This design was run with a modified .lib file in place of the original IHP SG13G2 PDK's. Gate delays, capacitances and power were changed (see the excerpt below), so these are not the results of the original IHP SG13G2. The PDK's .lef, .gds and wire RC files are unchanged.

<file path="src/rtl/i2c_boot_eeprom_target.sv">
// I2C target emulating the boot EEPROM: 7-bit address match, one-byte word-pointer
// write, sequential reads from a synchronous ROM port with pointer auto-increment.
module i2c_boot_eeprom_target #(
  parameter logic [6:0]  DEV_ADDR = 7'b1010_000,
  parameter int unsigned PTR_W    = 8
) (
  input  logic             clk,
  input  logic             rst,
  input  logic             scl_i,
  input  logic             sda_i,
  output logic             sda_oe,
  output logic             mem_rd_en,
  output logic [PTR_W-1:0] mem_addr,
  input  logic [7:0]       mem_rdata,
  output logic             busy,
  output logic [PTR_W-1:0] ptr
);

  typedef enum logic [2:0] {
    S_IDLE, S_ADDR, S_ADDR_ACK, S_WR_BYTE, S_WR_ACK, S_RD_BYTE, S_RD_ACK, S_IGNORE
  } state_t;

  logic scl_s1_q, scl_s2_q, scl_d_q;
  logic sda_s1_q, sda_s2_q, sda_d_q;

  state_t             state_q, state_d;
  logic [3:0]         cnt_q, cnt_d;
  logic [7:0]         shreg_q, shreg_d;
  logic               rw_q, rw_d;
  logic               first_wr_q, first_wr_d;
  logic               busy_q, busy_d;
  logic               sda_oe_q, sda_oe_d;
  logic               mem_rd_en_q, mem_rd_en_d;
  logic [PTR_W-1:0]   mem_addr_q, mem_addr_d;
  logic               rd_pend_q, rd_pend_d;
  logic [PTR_W-1:0]   ptr_q, ptr_d;

  logic scl_rise, scl_fall, bus_start, bus_stop;

  assign scl_rise  = scl_s2_q & ~scl_d_q;
  assign scl_fall  = ~scl_s2_q & scl_d_q;
  assign bus_start = scl_s2_q & scl_d_q & sda_d_q & ~sda_s2_q;
  assign bus_stop  = scl_s2_q & scl_d_q & ~sda_d_q & sda_s2_q;

  always_comb begin
    state_d     = state_q;
    cnt_d       = cnt_q;
    shreg_d     = shreg_q;
    rw_d        = rw_q;
    first_wr_d  = first_wr_q;
    busy_d      = busy_q;
    sda_oe_d    = sda_oe_q;
    mem_rd_en_d = 1'b0;
    mem_addr_d  = mem_addr_q;
    rd_pend_d   = mem_rd_en_q;
    ptr_d       = ptr_q;

    // ROM data arrives one clk after the strobe; always inside an ACK phase
    if (rd_pend_q) shreg_d = mem_rdata;

    if (bus_stop) begin
      state_d  = S_IDLE;
      cnt_d    = '0;
      sda_oe_d = 1'b0;
      busy_d   = 1'b0;
    end else if (bus_start) begin
      state_d  = S_ADDR;
      cnt_d    = '0;
      sda_oe_d = 1'b0;
      busy_d   = 1'b0;
    end else begin
      unique case (state_q)
        S_IDLE, S_IGNORE: ;
        S_ADDR: begin
          if (scl_rise) begin
            shreg_d = {shreg_q[6:0], sda_s2_q};
            cnt_d   = cnt_q + 4'd1;
          end else if (scl_fall && cnt_q == 4'd8) begin
            if (shreg_q[7:1] == DEV_ADDR) begin
              state_d    = S_ADDR_ACK;
              sda_oe_d   = 1'b1;
              busy_d     = 1'b1;
              rw_d       = shreg_q[0];
              first_wr_d = ~shreg_q[0];
              if (shreg_q[0]) begin
                mem_rd_en_d = 1'b1;
                mem_addr_d  = ptr_q;
              end
            end else begin
              state_d = S_IGNORE;
            end
          end
        end
        S_ADDR_ACK: begin
          if (scl_fall) begin
            cnt_d = '0;
            if (rw_q) begin
              state_d  = S_RD_BYTE;
              sda_oe_d = ~shreg_q[7];
            end else begin
              state_d  = S_WR_BYTE;
              sda_oe_d = 1'b0;
            end
          end
        end
        S_WR_BYTE: begin
          if (scl_rise) begin
            shreg_d = {shreg_q[6:0], sda_s2_q};
            cnt_d   = cnt_q + 4'd1;
          end else if (scl_fall && cnt_q == 4'd8) begin
            state_d  = S_WR_ACK;
            sda_oe_d = 1'b1;
            if (first_wr_q) begin
              ptr_d      = PTR_W'(shreg_q);
              first_wr_d = 1'b0;
            end
          end
        end
        S_WR_ACK: begin
          if (scl_fall) begin
            state_d  = S_WR_BYTE;
            sda_oe_d = 1'b0;
            cnt_d    = '0;
          end
        end
        S_RD_BYTE: begin
          if (scl_rise) begin
            cnt_d = cnt_q + 4'd1;
          end else if (scl_fall) begin
            if (cnt_q == 4'd8) begin
              state_d  = S_RD_ACK;
              sda_oe_d = 1'b0;
              ptr_d    = ptr_q + PTR_W'(1);
            end else begin
              shreg_d  = {shreg_q[6:0], 1'b0};
              sda_oe_d = ~shreg_q[6];
            end
          end
        end
        S_RD_ACK: begin
          if (scl_rise) begin
            if (sda_s2_q) begin
              state_d = S_IGNORE;
            end else begin
              mem_rd_en_d = 1'b1;
              mem_addr_d  = ptr_q;
            end
          end else if (scl_fall) begin
            state_d  = S_RD_BYTE;
            cnt_d    = '0;
            sda_oe_d = ~shreg_q[7];
          end
        end
        default: state_d = S_IDLE;
      endcase
    end
  end

  always_ff @(posedge clk or posedge rst) begin
    if (rst) begin
      scl_s1_q    <= 1'b1;
      scl_s2_q    <= 1'b1;
      scl_d_q     <= 1'b1;
      sda_s1_q    <= 1'b1;
      sda_s2_q    <= 1'b1;
      sda_d_q     <= 1'b1;
      state_q     <= S_IDLE;
      cnt_q       <= '0;
      shreg_q     <= '0;
      rw_q        <= 1'b0;
      first_wr_q  <= 1'b0;
      busy_q      <= 1'b0;
      sda_oe_q    <= 1'b0;
      mem_rd_en_q <= 1'b0;
      mem_addr_q  <= '0;
      rd_pend_q   <= 1'b0;
      ptr_q       <= '0;
    end else begin
      scl_s1_q    <= scl_i;
      scl_s2_q    <= scl_s1_q;
      scl_d_q     <= scl_s2_q;
      sda_s1_q    <= sda_i;
      sda_s2_q    <= sda_s1_q;
      sda_d_q     <= sda_s2_q;
      state_q     <= state_d;
      cnt_q       <= cnt_d;
      shreg_q     <= shreg_d;
      rw_q        <= rw_d;
      first_wr_q  <= first_wr_d;
      busy_q      <= busy_d;
      sda_oe_q    <= sda_oe_d;
      mem_rd_en_q <= mem_rd_en_d;
      mem_addr_q  <= mem_addr_d;
      rd_pend_q   <= rd_pend_d;
      ptr_q       <= ptr_d;
    end
  end

  assign sda_oe    = sda_oe_q;
  assign mem_rd_en = mem_rd_en_q;
  assign mem_addr  = mem_addr_q;
  assign busy      = busy_q;
  assign ptr       = ptr_q;

endmodule

</file>
<file path="config.mk">
export PLATFORM = ihp-sg13g2
export DESIGN_NAME = i2c_boot_eeprom_target
export DESIGN_NICKNAME = d
export VERILOG_FILES = /design/src/rtl/i2c_boot_eeprom_target.sv
export SDC_FILE = /design/constraint.sdc
export NUM_CORES = 1
export LEC_CHECK = 0
export ABC_AREA = 1
export BUFFER_PORTS_ARGS = -buffer_cell sg13g2_buf_2
export CORE_AREA = 35 35 143 146
export CTS_CLUSTER_SIZE = 7
export DETAILED_ROUTE_END_ITERATION = 8
export DIE_AREA = 0 0 178 181
export LIB_FILES = /design/modified/sg13g2_stdcell_typ_1p20V_25C.lib
export SYNTH_ARGS = -nofsm -noshare
export SYNTH_HDL_FRONTEND = slang
export SYNTH_SLANG_ARGS = --single-unit
</file>
<file path="constraint.sdc">
create_clock -name clk -period 2 [get_ports clk]
set_input_delay 0.3 -clock clk [delete_from_list [all_inputs] [get_ports clk]]
set_output_delay 0.3 -clock clk [all_outputs]
set_load 0.1 [all_outputs]
</file>
<file path="ihp-sg13g2_excerpts/config.mk">
# Excerpt of ihp-sg13g2/config.mk
# A value set with ?= is a default, which the design's own settings replace.
export DONT_USE_CELLS += \
sg13g2_lgcp_1 \
sg13g2_sighold \
sg13g2_slgcp_1 \
sg13g2_dfrbp_2
export CORE_MARGIN ?= 17.5
export PLACE_DENSITY ?= 0.65
export MIN_ROUTING_LAYER    ?= Metal2
export MAX_ROUTING_LAYER    ?= Metal5
</file>
<file path="ihp-sg13g2_excerpts/tech.lef">
# Excerpt of ihp-sg13g2/lef/sg13g2_tech.lef
LAYER Metal1
  TYPE ROUTING ;
  DIRECTION HORIZONTAL ;
  PITCH 0.42 ;
  WIDTH 0.16 ;
END Metal1
LAYER Metal2
  TYPE ROUTING ;
  DIRECTION VERTICAL ;
  PITCH 0.48 ;
  WIDTH 0.20 ;
END Metal2
LAYER Metal3
  TYPE ROUTING ;
  DIRECTION HORIZONTAL ;
  PITCH 0.42 ;
  WIDTH 0.20 ;
END Metal3
LAYER Metal4
  TYPE ROUTING ;
  DIRECTION VERTICAL ;
  PITCH 0.48 ;
  WIDTH 0.20 ;
END Metal4
LAYER Metal5
  TYPE ROUTING ;
  DIRECTION HORIZONTAL ;
  PITCH 0.42 ;
  WIDTH 0.20 ;
END Metal5
# Excerpt of ihp-sg13g2/lef/sg13g2_stdcell.lef
SITE CoreSite
  CLASS CORE ;
  SIZE 0.48 BY 3.78 ;
END CoreSite
</file>
<file path="ihp-sg13g2_excerpts/setRC.tcl">
# Excerpt of ihp-sg13g2/setRC.tcl
# Resistance in kohm and capacitance in pF, per um of wire. Final timing uses extracted values instead.
set_layer_rc -layer Metal2 -resistance 2.53519E-03 -capacitance 1.69121E-04
set_layer_rc -layer Metal3 -resistance 1.54329E-03 -capacitance 1.82832E-04
set_layer_rc -layer Metal4 -resistance 6.31424E-04 -capacitance 1.66454E-04
set_layer_rc -layer Metal5 -resistance 6.84051E-04 -capacitance 8.57431E-05
set_wire_rc -signal -resistance 2.07259E-03 -capacitance 1.73072E-04
set_wire_rc -clock -resistance 2.48603E-03 -capacitance 1.44812E-04
</file>
<file path="ihp-sg13g2_excerpts/modified/cells.lib">
/* Modified .lib (not the original IHP SG13G2 values) */
/* Excerpt of the modified library that the flow read. Cells: for some kinds of gate, the type with
   the most total area after synthesis (run 1). It also covers part of the worst setup path after
   synthesis (run 1). Delay tables are given for some arcs of that path, cut to the rows and columns
   near its slews and loads. The other tables are samples, cut to their first index points.
   Everything else is left out. */
/* /design/modified/sg13g2_stdcell_typ_1p20V_25C.lib (modified) */
library (sg13g2_stdcell_typ_1p20V_25C) {
  delay_model : table_lookup;
  capacitive_load_unit (1,pf);
  leakage_power_unit : "1pW";
  time_unit : "1ns";
  voltage_unit : "1V";
  nom_voltage : 1.2;
  power_lut_template (POWER_7x7ds1) {
    variable_1 : input_transition_time;
    variable_2 : total_output_net_capacitance;
  }
  lu_table_template (TIMING_DELAY_7x7ds1) {
    variable_1 : input_net_transition;
    variable_2 : total_output_net_capacitance;
  }
  power_lut_template (passive_POWER_7x1ds1) {
    variable_1 : input_transition_time;
  }
  cell (sg13g2_a21oi_1) {
    area : 9.072;
    cell_leakage_power : 107.608;
    pin (Y) {
      direction : "output";
      function : "!((A1*A2)+B1)";
      timing () {
        related_pin : "A1";
        timing_sense : negative_unate;
        timing_type : combinational;
        cell_rise (TIMING_DELAY_7x7ds1) {
          index_1 ("0.0186, 0.0966, 0.174");
          index_2 ("0.001, 0.0234, 0.039");
          values ( \
            "0.0445647, 0.169768, 0.255299", \
            "0.0690154, 0.200604, 0.286538", \
            "0.0823998, 0.226529, 0.313557" \
          );
        }
      }
    }
    pin (A1) {
      direction : "input";
      capacitance : 0.00437018;
    }
    pin (A2) {
      direction : "input";
      capacitance : 0.00442176;
    }
    pin (B1) {
      direction : "input";
      capacitance : 0.00417352;
    }
  }
  cell (sg13g2_buf_4) {
    area : 14.5152;
    cell_leakage_power : 286.751;
    pin (X) {
      direction : "output";
      function : "A";
      timing () {
        related_pin : "A";
        timing_sense : positive_unate;
        timing_type : combinational;
        cell_rise (TIMING_DELAY_7x7ds1) {
          index_1 ("0.0186, 0.0966");
          index_2 ("0.001, 0.0936");
          values ( \
            "0.0729886, 0.150866", \
            "0.115939, 0.195035" \
          );
        }
      }
    }
    pin (A) {
      direction : "input";
      capacitance : 0.00488684;
    }
  }
  cell (sg13g2_dfrbpq_1) {
    area : 48.9888;
    cell_leakage_power : 704.512;
    pin (Q) {
      direction : "output";
      function : "IQ";
      timing () {
        related_pin : "CLK";
        timing_sense : non_unate;
        timing_type : rising_edge;
        cell_rise (TIMING_DELAY_7x7ds1) {
          index_1 ("0.0186, 0.0966");
          index_2 ("0.0648, 0.108, 0.18");
          values ( \
            "0.20878, 0.282896, 0.406386", \
            "0.232281, 0.306446, 0.430014" \
          );
        }
      }
    }
    pin (CLK) {
      direction : "input";
      capacitance : 0.00365598;
      internal_power () {
        rise_power (passive_POWER_7x1ds1) {
          index_1 ("0.0186, 0.0966, 0.174");
          values ( \
            "0.0165702, 0.0159907, 0.0160303" \
          );
        }
      }
    }
    pin (D) {
      direction : "input";
      capacitance : 0.0018739;
    }
    pin (RESET_B) {
      direction : "input";
      capacitance : 0.00671439;
    }
    ff (IQ,IQN) {
      clear : "RESET_B'";
      clocked_on : "CLK";
      next_state : "D";
    }
  }
  cell (sg13g2_inv_1) {
    area : 5.4432;
    cell_leakage_power : 55.4428;
    pin (Y) {
      direction : "output";
      function : "!(A)";
      timing () {
        related_pin : "A";
        timing_sense : negative_unate;
        timing_type : combinational;
        cell_rise (TIMING_DELAY_7x7ds1) {
          index_1 ("0.0186, 0.0966, 0.174");
          index_2 ("0.001, 0.0234");
          values ( \
            "0.0129558, 0.053485", \
            "0.025095, 0.0802488", \
            "0.0311594, 0.101449" \
          );
        }
      }
      internal_power () {
        related_pin : "A";
        rise_power (POWER_7x7ds1) {
          index_1 ("0.0186, 0.0966");
          index_2 ("0.001, 0.0234, 0.039");
          values ( \
            "0.00151837, 0.00195253, 0.00194656", \
            "0.00151792, 0.00171085, 0.00178751" \
          );
        }
      }
    }
    pin (A) {
      direction : "input";
      capacitance : 0.00332624;
    }
  }
  cell (sg13g2_nand2_1) {
    area : 7.2576;
    cell_leakage_power : 78.8082;
    pin (Y) {
      direction : "output";
      function : "!(A*B)";
      timing () {
        related_pin : "A";
        timing_sense : negative_unate;
        timing_type : combinational;
        cell_rise (TIMING_DELAY_7x7ds1) {
          index_1 ("0.0186, 0.0966");
          index_2 ("0.001, 0.0234");
          values ( \
            "0.0154482, 0.059065", \
            "0.0297198, 0.0880688" \
          );
        }
        cell_fall (TIMING_DELAY_7x7ds1) {
          index_1 ("0.0186, 0.0966, 0.174, 0.3294");
          index_2 ("0.001, 0.0234, 0.039");
          values ( \
            "0.0205015, 0.0844166, 0.12776", \
            "0.0359932, 0.112607, 0.15652", \
            "0.0447254, 0.136815, 0.183729", \
            "0.0566671, 0.174865, 0.229903" \
          );
        }
      }
      internal_power () {
        related_pin : "B";
        rise_power (POWER_7x7ds1) {
          index_1 ("0.0186, 0.0966, 0.174");
          index_2 ("0.001, 0.0234, 0.039");
          values ( \
            "0.00272377, 0.00292979, 0.00289532", \
            "0.00251076, 0.00273971, 0.00274696", \
            "0.00267321, 0.0026536, 0.00270541" \
          );
        }
      }
    }
    pin (A) {
      direction : "input";
      capacitance : 0.00320338;
    }
    pin (B) {
      direction : "input";
      capacitance : 0.00330571;
    }
  }
  cell (sg13g2_nand2b_1) {
    area : 9.072;
    pin (Y) {
      direction : "output";
      function : "!(!A_N*B)";
      timing () {
        related_pin : "B";
        timing_sense : negative_unate;
        timing_type : combinational;
        cell_fall (TIMING_DELAY_7x7ds1) {
          index_1 ("0.0186, 0.0966");
          index_2 ("0.001, 0.0234, 0.039");
          values ( \
            "0.0257417, 0.0901041, 0.133594", \
            "0.041595, 0.114217, 0.158336" \
          );
        }
      }
    }
    pin (A_N) {
      direction : "input";
      capacitance : 0.00248882;
    }
    pin (B) {
      direction : "input";
      capacitance : 0.00335816;
    }
  }
  cell (sg13g2_nand3_1) {
    area : 9.072;
    pin (Y) {
      direction : "output";
      function : "!(A*B*C)";
      timing () {
        related_pin : "A";
        timing_sense : negative_unate;
        timing_type : combinational;
        cell_rise (TIMING_DELAY_7x7ds1) {
          index_1 ("0.0186, 0.0966");
          index_2 ("0.001, 0.0234");
          values ( \
            "0.0174206, 0.0607833", \
            "0.0335201, 0.0900102" \
          );
        }
        cell_fall (TIMING_DELAY_7x7ds1) {
          index_1 ("0.0186, 0.0966, 0.174");
          index_2 ("0.001, 0.0234");
          values ( \
            "0.0298721, 0.122565", \
            "0.047206, 0.147615", \
            "0.0582306, 0.171584" \
          );
        }
      }
    }
    pin (A) {
      direction : "input";
      capacitance : 0.00319654;
    }
    pin (B) {
      direction : "input";
      capacitance : 0.00334053;
    }
    pin (C) {
      direction : "input";
      capacitance : 0.00330688;
    }
  }
  cell (sg13g2_o21ai_1) {
    area : 9.072;
    cell_leakage_power : 132.972;
    pin (Y) {
      direction : "output";
      function : "!((A1+A2)*B1)";
      timing () {
        related_pin : "A1";
        timing_sense : negative_unate;
        timing_type : combinational;
        cell_rise (TIMING_DELAY_7x7ds1) {
          index_1 ("0.0186, 0.0966, 0.174");
          index_2 ("0.001, 0.0234");
          values ( \
            "0.0487943, 0.163248", \
            "0.0696043, 0.186903", \
            "0.0831353, 0.207148" \
          );
        }
      }
    }
    pin (A1) {
      direction : "input";
      capacitance : 0.00468645;
    }
    pin (A2) {
      direction : "input";
      capacitance : 0.00464343;
    }
    pin (B1) {
      direction : "input";
      capacitance : 0.00446139;
    }
  }
  cell (sg13g2_xnor2_1) {
    area : 14.5152;
    cell_leakage_power : 165.552;
    pin (Y) {
      direction : "output";
      function : "!(A^B)";
      timing () {
        related_pin : "A";
        timing_sense : non_unate;
        timing_type : combinational;
        cell_rise (TIMING_DELAY_7x7ds1) {
          index_1 ("0.0186, 0.0966");
          index_2 ("0.001, 0.0234");
          values ( \
            "0.0614676, 0.210649", \
            "0.0925897, 0.246999" \
          );
        }
      }
    }
    pin (A) {
      direction : "input";
      capacitance : 0.00635262;
    }
    pin (B) {
      direction : "input";
      capacitance : 0.00574979;
    }
  }
}
</file>
(results with the modified .lib)
The excerpt's cells in the synthesized netlist (run 1).
Instances and area: dfrbpq_1 (count 43, total area 2106.5 um^2); nand2_1 (count 120, total area 870.9 um^2); nand3_1 (count 51, total area 462.7 um^2); inv_1 (count 64, total area 348.4 um^2); o21ai_1 (count 24, total area 217.7 um^2); nand2b_1 (count 13, total area 117.9 um^2); xnor2_1 (count 3, total area 43.5 um^2); buf_4 (count 1, total area 14.5 um^2); a21oi_1 (count 1, total area 9.1 um^2); other types (6) (count 23, total area 215.9 um^2); total (count 343, total area 4407.2 um^2).

Slew, load and delay along the worst setup path after synthesis (run 1). OpenSTA, ideal clock, no wires.

Path kind: reg-to-reg. Clock arrival at the launching flip-flop: 0.0000 ns.

Arc by arc: dfrbpq_1 (arc CLK -> Q, edge in and out rise -> rise, input transition 0.0000 ns, fanout 6, load capacitance 0.1214 pF, cell delay 0.3002 ns); nand2_1 (arc A -> Y, edge in and out rise -> fall, input transition 0.3075 ns, fanout 2, load capacitance 0.0064 pF, cell delay 0.0827 ns); inv_1 (arc A -> Y, edge in and out fall -> rise, input transition 0.0646 ns, fanout 1, load capacitance 0.0032 pF, cell delay 0.0251 ns); nand2_1 (arc A -> Y, edge in and out rise -> fall, input transition 0.0195 ns, fanout 3, load capacitance 0.0096 pF, cell delay 0.0454 ns); inv_1 (arc A -> Y, edge in and out fall -> rise, input transition 0.0663 ns, fanout 1, load capacitance 0.0032 pF, cell delay 0.0254 ns); nand2_1 (arc A -> Y, edge in and out rise -> fall, input transition 0.0197 ns, fanout 3, load capacitance 0.0096 pF, cell delay 0.0455 ns); inv_1 (arc A -> Y, edge in and out fall -> rise, input transition 0.0663 ns, fanout 3, load capacitance 0.0097 pF, cell delay 0.0396 ns); nand3_1 (arc A -> Y, edge in and out rise -> fall, input transition 0.0349 ns, fanout 3, load capacitance 0.0108 pF, cell delay 0.0748 ns); inv_1 (arc A -> Y, edge in and out fall -> rise, input transition 0.0990 ns, fanout 2, load capacitance 0.0083 pF, cell delay 0.0434 ns); nand2b_1 (arc B -> Y, edge in and out rise -> fall, input transition 0.0354 ns, fanout 1, load capacitance 0.0032 pF, cell delay 0.0355 ns); nand3_1 (arc A -> Y, edge in and out fall -> rise, input transition 0.0273 ns, fanout 1, load capacitance 0.0035 pF, cell delay 0.0242 ns); nand2b_1 (arc B -> Y, edge in and out rise -> fall, input transition 0.0285 ns, fanout 1, load capacitance 0.0032 pF, cell delay 0.0340 ns); nand2_1 (arc A -> Y, edge in and out fall -> rise, input transition 0.0234 ns, fanout 1, load capacitance 0.0019 pF, cell delay 0.0180 ns).

Arrival: 0.7938 ns. Required time: 1.9287 ns. Slack: 1.1349 ns.

(results with the modified .lib)
==> results of run 1 <==
## registers in the layout (all words and copies together), names as in the netlist, 3 cells and up
| name | flops |
|---|---|
| cnt_q | 4 |
| mem_addr | 8 |
| ptr | 8 |
| shreg_q | 8 |
| state_q | 3 |
## critical path: stages (launching register included)
cell and delay (ps):
dfrbpq_1 160, nand2_1 60, nand2_1 70, inv_2 40
nand2_1 50, nand2b_1 60, inv_1 30, nand2_2 60
inv_1 70, buf_1 200, o21ai_1 60, nand2b_1 60
nand2_1 20
## final cells by class
| cell class | instances | area [um2] |
|---|---|---|
| timing repair buffer | 45 | 383 |
| sequential | 43 | 2110 |
| inverter | 75 | 432 |
| multi-input combinational | 223 | 1850 |
| fill | 739 | 6440 |
| clock buffer | 14 | 176 |
## power groups by stage
stage	registers [uW]	clock network (uW)	logic, uW
floorplan	2250	0	738
global placement	2210	0	997
detailed placement	2220	0	1000
CTS	2190	509	1010
global route	2200	542	1120
finish	2190	496	1000
## stage by stage
stage | setup slack [ps] | utilization | instance area [um2]
after CTS | 1000 | 0.434 | 4940
final | 997 | 0.434 | 4940
after floorplan | 995 | - | 4410
after detailed placement | 938 | 0.419 | 4770
after global routing | 906 | 0.434 | 4940
after global placement | 952 | 0.419 | 4770
## logic make-up after synthesis
group	synth area share
simple gates	0.357
compound gates	0.0515
flops	0.478
buf+inv	0.103
xor+xnor	0.00988
## final timing paths
| kind | end | depth (start not counted) | slack (ps) | start |
|---|---|---|---|---|
| setup / recovery | ptr[6]$_DFFE_PP0P_ | 12 | 1000 | state_q[1]$_DFFE_PP0P_ |
| hold / removal | scl_s2_q$_DFF_PP1_ | 0 | 120 | scl_s1_q$_DFF_PP1_ |
| setup reg to reg | ptr[6]$_DFFE_PP0P_ | 12 | 1000 | state_q[1]$_DFFE_PP0P_ |
| hold reg to reg | scl_s2_q$_DFF_PP1_ | 0 | 120 | scl_s1_q$_DFF_PP1_ |
| max in group asynchronous | first_wr_q$_DFFE_PP0P_ | 4 | 1220 | rst |
| min in group asynchronous | scl_s1_q$_DFF_PP1_ | 2 | 240 | rst |
## cells in the final DEF, fill, tap and decap left out, types with 5 or more instances in the layout
| cell type | instances |
|---|---|
| nand2_1 | 120 |
| inv_1 | 64 |
| nand3_1 | 51 |
| dfrbpq_1 | 43 |
| buf_2 | 36 |
| o21ai_1 | 24 |
| buf_1 | 14 |
| nand2b_1 | 13 |
| inv_2 | 10 |
| buf_4 | 9 |
| nand2_2 | 5 |
## metal layers
layer | part of all wire | GRT usage | vias up
Metal5 | 0.0015 | 0 | -
Metal4 | 0.022 | 0 | 2
Metal3 | 0.48 | 0.0618 | 27
Metal2 | 0.50 | 0.0808 | 914
Metal1 | - | - | 1200
==> flow_metrics.env, run 1 <==
export IMPL_p_clk_frac=0.135
export IMPL_finalSetupTns_ps=0
export IMPL_via_per_inst=5.36
export IMPL_timing_final_hold_violations=0
export IMPL_cts_hold_buffers=0
export IMPL_core_um2=11400
export IMPL_dr_wl_metal4_um=178
export IMPL_port_buffers=30
export IMPL_die_w_um=178
export IMPL_cts_buffer_depth=2
export IMPL_ys_flop_type="dfrbpq_1"
export IMPL_worstMarginPinSlew_ps=290
export IMPL_final_nets=409
export IMPL_wl_mm=8.10
export IMPL_netlist_top_cells_count="nand2_1 (120), inv_1 (64), nand3_1 (51)"
export IMPL_synth_seq_cells=43
export IMPL_yosysWarnings=1
export IMPL_drt_iter0_markers=76
export IMPL_cp_data_arrival_time_ps=1190
export IMPL_cp_start_kind="register"
export IMPL_grt_max_degree=9
export IMPL_routabilityCongestion=0.492
export IMPL_clock_fmax_mhz=997
export IMPL_yosysMostFrequentCell="nand2_1"
export IMPL_cts_setup_buffers=0
export IMPL_top_level_ports=31
export IMPL_place_inst=386
export IMPL_p_int_uw=2720
export IMPL_period_needed_ps=1000
export IMPL_num_antenna_cells=0
export IMPL_p_comb_frac=0.272
export IMPL_ir_drop_mv=8.23
export IMPL_overflow=0
export IMPL_clock_sinks=43
export IMPL_grt_pass1_wl_mm=12.9
export IMPL_ant_nets=0
export IMPL_clock_latency_ps=260
export IMPL_slew_violations=0
export IMPL_max_slew_margin_rel=0.884
export IMPL_synth_cell_types=15
export IMPL_total_power_uw=3680
export IMPL_cts_htree_levels=3
export IMPL_syn_inst=343
export IMPL_whs_ps=123
export IMPL_syn_avg_cell_area_um2=12.8
export IMPL_power_density_nw_per_um2=745
export IMPL_timing_final_crit_share=0.501
export IMPL_drc=0
export IMPL_worstSetupPathType="register to register"
export IMPL_antenna_found_initial=0
export IMPL_drv_fanout=0
export IMPL_power_frac_seq=0.593
export IMPL_cts_tree="done"
export IMPL_cp_required_ps=2190
export IMPL_dp_hpwl_mm=6.50
export IMPL_cp_end_kind="register"
export IMPL_grt_use_total=0.0352
export IMPL_num_vias=2143
export IMPL_initial_core_util=0.387
export IMPL_outcome="finished clean"
export IMPL_synth_top_area_share=0.478
export IMPL_dieHeight_um=181
export IMPL_synth_top_cell_by_area="dfrbpq_1"
export IMPL_setup_violations=0
export IMPL_rsz0062_at_grt="no"
export IMPL_wl_per_cell_um=20.2
export IMPL_critPathMaxFanout=8
export IMPL_synth_area_um2=4410
export IMPL_rows=28
export IMPL_cts_resized=0
export IMPL_clock_skew_ps=4.63
export IMPL_syn2layout_area_growth_pct=12.1
export IMPL_synth_seq_area_share=0.478
export IMPL_wl_metal2_mm=4.01
export IMPL_path_clk_slew_ps=50
export IMPL_grt_pass1_vias=2194
export IMPL_syn_num_nets=355
export IMPL_dr_pass1_iters=4
export IMPL_p_leak_uw=0.399
export IMPL_tritoncts_num_buffers=9
export IMPL_wl_metal3_mm=3.89
export IMPL_p_switching_uw=963
export IMPL_taps=0
export IMPL_instances_no_fill=400
export IMPL_die_area_um2=32200
export IMPL_sw_frac_of_total=0.261
export IMPL_cts_root_buffer="buf_4"
export IMPL_hold_path_class="register to register"
export IMPL_ys_top_cells_by_area="dfrbpq_1 (48%), nand2_1 (20%), nand3_1 (10%)"
export IMPL_max_cap_viol_count=0
export IMPL_drive_gt1_frac=0.153
Note: power is estimated with default switching activity, not from simulation.
==> run 2, diff against run 1 <==
Settings changed: ABC_AREA 1 to 0, CORE_AREA 35 35 143 146 to 35 35 140 143, DIE_AREA 0 0 178 181 to 0 0 175 178.
Clock period 2 ns to 0.8 ns, I/O delays scaled along.
(results with the modified .lib)
==> flow_metrics.env, run 2 <==
export IMPL_cts_buffer_depth=2
export IMPL_cts_root_buffer="buf_4"
export IMPL_grt_pass1_vias=2110
export IMPL_cp_start_kind="register"
export IMPL_finalSetupTns_ps=-6230
export IMPL_synth_top_cell_by_area="dfrbpq_1"
export IMPL_synth_area_um2=4190
export IMPL_tritoncts_num_buffers=9
export IMPL_rows=27
export IMPL_drv_fanout=0
export IMPL_syn_avg_cell_area_um2=17.9
export IMPL_final_area_um2=5520
export IMPL_regArea_um2=2120
export IMPL_wl_per_cell_um=23.9
export IMPL_drc=0
export IMPL_topRoutingLayerUsed="Metal4"
export IMPL_syn_inst=234
export IMPL_dieHeight_um=178
export IMPL_worstMarginPinSlew_ps=244
export IMPL_cts_tree="done"
export IMPL_netlist_top_cells_count="dfrbpq_1 (43), mux2_1 (26), o21ai_1 (21)"
export IMPL_final_cell_mix="buf_1 (65), buf_2 (47), dfrbpq_1 (33)"
export IMPL_port_buffers=30
export IMPL_syn2layout_area_growth_pct=31.8
export IMPL_synth_cell_types=32
export IMPL_syn_num_nets=246
export IMPL_clock_latency_ps=250
export IMPL_outcome="finished, violations left"
export IMPL_yosysWarnings=1
export IMPL_max_slew_margin_rel=0.903
export IMPL_period_needed_ps=1030
export IMPL_synth_seq_area_share=0.503
export IMPL_power_density_nw_per_um2=1550
export IMPL_wl_metal2_mm=4.65
export IMPL_core_um2=10700
export IMPL_worstSetupPathType="register to register"
export IMPL_die_area_um2=31200
export IMPL_clock_sinks=43
export IMPL_path_clk_slew_ps=50
export IMPL_yosysMostFrequentCell="dfrbpq_1"
export IMPL_wl_metal3_mm=3.87
export IMPL_multiInputGateArea_um2=1900
export IMPL_layout_setup_ws_ps=-233
export IMPL_hold_path_class="primary input to asynchronous set/reset pin"
export IMPL_cp_required_ps=970
export IMPL_slew_violations=0
export IMPL_final_nets=373
export IMPL_cp_end_kind="register"
export IMPL_top_level_ports=31
export IMPL_num_vias=2050
export IMPL_synth_seq_cells=43
export IMPL_taps=0
export IMPL_fill_cells=619
export IMPL_timing_final_hold_violations=0
export IMPL_initial_core_util=0.392
export IMPL_dp_hpwl_mm=6.89
export IMPL_cp_data_arrival_time_ps=1200
export IMPL_overflow=0
export IMPL_ir_drop_mv=10.7
export IMPL_cts_htree_levels=3
export IMPL_drive_gt1_frac=0.291
export IMPL_drt_iter0_markers=97
export IMPL_ys_flop_type="dfrbpq_1"
export IMPL_violations="setup timing"
export IMPL_clock_fmax_mhz=969
export IMPL_synth_top_area_share=0.503
export IMPL_via_per_inst=5.63
export IMPL_critPathMaxFanout=6
export IMPL_wl_mm=8.69
export IMPL_setup_violations=36
export IMPL_placed_area_um2=5130
export IMPL_routabilityCongestion=0.485
export IMPL_final_common_cell="buf_1"
export IMPL_grt_max_degree=9
export IMPL_num_antenna_cells=0
export IMPL_rsz0062_at_grt="yes"
export IMPL_timing_final_crit_share=1.29
export IMPL_ant_nets=0
export IMPL_die_w_um=175
export IMPL_clock_skew_ps=8.22
export IMPL_grt_pass1_wl_mm=13.5
export IMPL_max_cap_viol_count=0
export IMPL_grt_use_total=0.0382
export IMPL_dr_wl_metal4_um=174
export IMPL_place_ws_ps=-245
export IMPL_ys_top_cells_by_area="dfrbpq_1 (50%), mux2_1 (11%), o21ai_1 (4.5%)"
export IMPL_p_leak_uw=0.341
export IMPL_antenna_found_initial=0
export IMPL_dr_pass1_iters=4
-- run 2: critical path, cell delays in order, from the launching register on --
cell      delay, ps
dfrbpq_2        120
nor2b_2         120
and3_1          180
and4_2          250
buf_2           140
o21ai_1          50
a22oi_1          90
-- run 2: stage by stage --
step           std cells   util  total power, uW  hold slack, ps
2_1_floorplan        234      -             6580             113
3_3_place_gp         345  0.481             7220             114
3_5_place_dp         345  0.481             7260             115
4_1_cts              363  0.512             8560            48.2
5_1_grt              364  0.517             8870            39.8
6_report             364  0.517             8540            61.1
-- run 2: what timing repair did --
action	4_1_cts	5_1_grt
hold endpoints to repair	2	0
pin swaps	6	0
gates resized for setup	22	11
hold buffers	2	0
endpoints found under the setup margin	40	41
setup buffers	2	1
gates cloned	0	0
-- run 2: worst paths after layout --
kind / from / end / slack (ps) / cells past startpoint
setup / recovery: cnt_q[3]$_DFFE_PP0P_ / ptr[6]$_DFFE_PP0P_ / -230 / 6
hold / removal: rst / scl_s2_q$_DFF_PP1_ / 60 / 2
setup reg to reg: cnt_q[3]$_DFFE_PP0P_ / ptr[6]$_DFFE_PP0P_ / -230 / 6
hold reg to reg: scl_s1_q$_DFF_PP1_ / scl_s2_q$_DFF_PP1_ / 120 / 0
max in group asynchronous: rst / mem_addr[6]$_DFFE_PP0P_ / 450 / 3
min in group clk: mem_rdata[0] / shreg_q[0]$_DFF_PP0_ / 100 / 3
-- run 2: logic make-up after synthesis --
group | Yosys count | synth area share
simple gates | 86 | 0.195
compound gates | 51 | 0.127
flops | 43 | 0.503
buf+inv | 27 | 0.0589
mux | 26 | 0.113
xor+xnor | 1 | 0.00347
-- run 2: final cells by class --
cell class                      instances  share of cell area
Timing Repair Buffer                  128               0.224
Clock buffer                           14              0.0319
Multi-Input combinational cell        164               0.344
Sequential cell                        43               0.385
Inverter                               15              0.0155
-- run 2: power by group --
| part | internal (uW) | switching [uW] |
|---|---|---|
| registers | 5060 | 203 |
| clock network | 661 | 578 |
| logic | 1050 | 986 |
| total | 6770 | 1770 |
-- run 2: metal layers --
layer | up-vias | global-route usage
Metal1 | 1123 | -
Metal2 | 895 | 0.0923
Metal3 | 32 | 0.0637
Metal4 | 0 | 0
Metal5 | - | 0
==> run 3, diff against run 2 <==
Clock period 0.8 ns to 1.1 ns, I/O delays scaled along.
(results with the modified .lib)
==> flow_metrics.env, run 3 (synthesized netlist as in run 2, its figures left out) <==
export IMPL_cts_tree="done"
export IMPL_overflow=0
export IMPL_drive_gt1_frac=0.228
export IMPL_die_area_um2=31200
export IMPL_post_route_util=0.475
export IMPL_grt_max_degree=9
export IMPL_tritoncts_num_buffers=9
export IMPL_dr_pass1_iters=4
export IMPL_final_area_um2=5070
export IMPL_clock_skew_ps=8.89
export IMPL_critPathTopFamily="simple AND/OR/NAND/NOR gates"
export IMPL_antenna_found_initial=0
export IMPL_crit_slowest_cell="and4_1"
export IMPL_timing_final_crit_share=0.981
export IMPL_clock_latency_ps=260
export IMPL_worstMarginPinSlew_ps=319
export IMPL_ir_drop_mv=12.8
export IMPL_place_inst=300
export IMPL_placed_area_um2=4740
export IMPL_critPathMaxStageDelay_ps=230
export IMPL_num_antenna_cells=0
export IMPL_p_leak_uw=0.360
export IMPL_dp_hpwl_mm=6.12
export IMPL_clock_sinks=43
export IMPL_routabilityCongestion=0.483
export IMPL_dieHeight_um=178
export IMPL_final_cell_mix="buf_1 (45), buf_2 (38), dfrbpq_1 (35)"
export IMPL_fill_cells=650
export IMPL_path_cells="nor2b_2 > and3_2 > and4_1 > buf_8 > buf_16 > o21ai_1 > a22oi_1"
export IMPL_taps=0
export IMPL_wl_metal3_mm=3.69
export IMPL_via_per_inst=5.82
export IMPL_cp_end_kind="register"
export IMPL_port_buffers=30
export IMPL_cp_data_arrival_time_ps=1260
export IMPL_drt_iter0_markers=74
export IMPL_cp_start_kind="register"
export IMPL_max_slew_margin_rel=0.873
export IMPL_clock_fmax_mhz=927
export IMPL_cts_buffer_depth=2
export IMPL_initial_core_util=0.392
export IMPL_cts_root_buffer="buf_4"
export IMPL_dr_wl_metal4_um=159
export IMPL_whs_ps=123
export IMPL_slew_violations=0
export IMPL_num_vias=1885
export IMPL_rsz0062_at_grt="yes"
export IMPL_cp_required_ps=1280
export IMPL_syn2layout_area_growth_pct=21.0
export IMPL_path_clk_slew_ps=50
export IMPL_grt_pass1_wl_mm=12.2
export IMPL_top_level_ports=31
export IMPL_timing_final_hold_violations=0
export IMPL_wl_per_cell_um=24.7
export IMPL_wl_mm=8.00
export IMPL_cp_num_buf_inv=2
export IMPL_drv_fanout=0
export IMPL_power_density_nw_per_um2=1170
export IMPL_grt_pass1_vias=1963
export IMPL_final_nets=331
export IMPL_max_cap_viol_count=0
export IMPL_hold_path_class="register to register"
export IMPL_drc=0
export IMPL_core_um2=10700
export IMPL_ant_nets=0
export IMPL_critPathMaxFanout=8
export IMPL_cts_htree_levels=3
export IMPL_period_needed_ps=1080
export IMPL_rows=27
export IMPL_total_power_uw=5950
export IMPL_final_common_cell="buf_1"
export IMPL_grt_use_total=0.0352
export IMPL_setup_violations=0
export IMPL_worstSetupPathType="register to register"
export IMPL_instances_no_fill=324
export IMPL_wl_metal2_mm=4.15
export IMPL_die_w_um=175
export IMPL_outcome="finished clean"
-- run 3: cell count changes in the layout (fill, tap and decap cells not counted), moves of 2 or more --
cell / before / now
buf_1: 65 / 45
buf_2: 47 / 38
buf_4: 20 / 13
buf_8: 8 / 3
nor2b_1: 4 / 9
nor2b_2: 7 / 2
dfrbpq_1: 33 / 35
dfrbpq_2: 10 / 8
inv_1: 13 / 15
inv_2: 2 / 0
nor3_1: 3 / 5
nor3_2: 3 / 1
-- run 3: stage by stage --
| stage | TNS (ps) | setup WS, ps |
|---|---|---|
| 2_1_floorplan | 0 | 55.5 |
| 6_report | 0 | 21.2 |
| 3_3_place_gp | 0 | 33.4 |
| 3_5_place_dp | 0 | 8.29 |
| 4_1_cts | 0 | 1.71 |
| 5_1_grt | -137 | -37.5 |
-- run 3: layout make-up --
cell class / count / area (um2) / share of cell area
sequential: 43 / 2120 / 0.419
multi-input combinational: 164 / 1860 / 0.366
timing repair buffer: 86 / 818 / 0.161
clock buffer: 16 / 191 / 0.0376
inverter: 15 / 81.6 / 0.0161
-- run 3: metal layers --
metal | vias up | GRT usage | share of wire
Metal1 | 1041 | - | -
Metal3 | 29 | 0.0604 | 0.46
Metal4 | 0 | 0 | 0.020
Metal5 | - | 0 | 0
Metal2 | 815 | 0.0828 | 0.52
-- run 3: path summary, 6_finish.rpt --
| check | from | to | slack [ps] | cells after the start |
|---|---|---|---|---|
| max | scl_s2_q$_DFF_PP1_ | ptr[1]$_DFFE_PP0P_ | 20 | 7 |
| min | scl_s1_q$_DFF_PP1_ | scl_s2_q$_DFF_PP1_ | 120 | 0 |
| max in group asynchronous | rst | first_wr_q$_DFFE_PP0P_ | 580 | 3 |
| min in group asynchronous | rst | cnt_q[3]$_DFFE_PP0P_ | 150 | 2 |
| min reg2reg | scl_s1_q$_DFF_PP1_ | scl_s2_q$_DFF_PP1_ | 120 | 0 |
| max reg2reg | scl_s2_q$_DFF_PP1_ | ptr[1]$_DFFE_PP0P_ | 20 | 7 |
-- run 3: repair_timing --
action                                  in CTS  in global routing
cloned                                       0                  0
gates resized for setup                      0                 12
hold endpoints to repair                     2                  0
hold buffers                                 2                  0
pin swaps                                    1                  6
setup buffers                                0                  6
endpoints found under the setup margin       5                 19
-- run 3: where the power goes --
group | total [uW] | internal (uW) | switching (uW)
clock | 940 | 506 | 434
sequential | 3910 | 3680 | 233
combinational | 1100 | 569 | 526
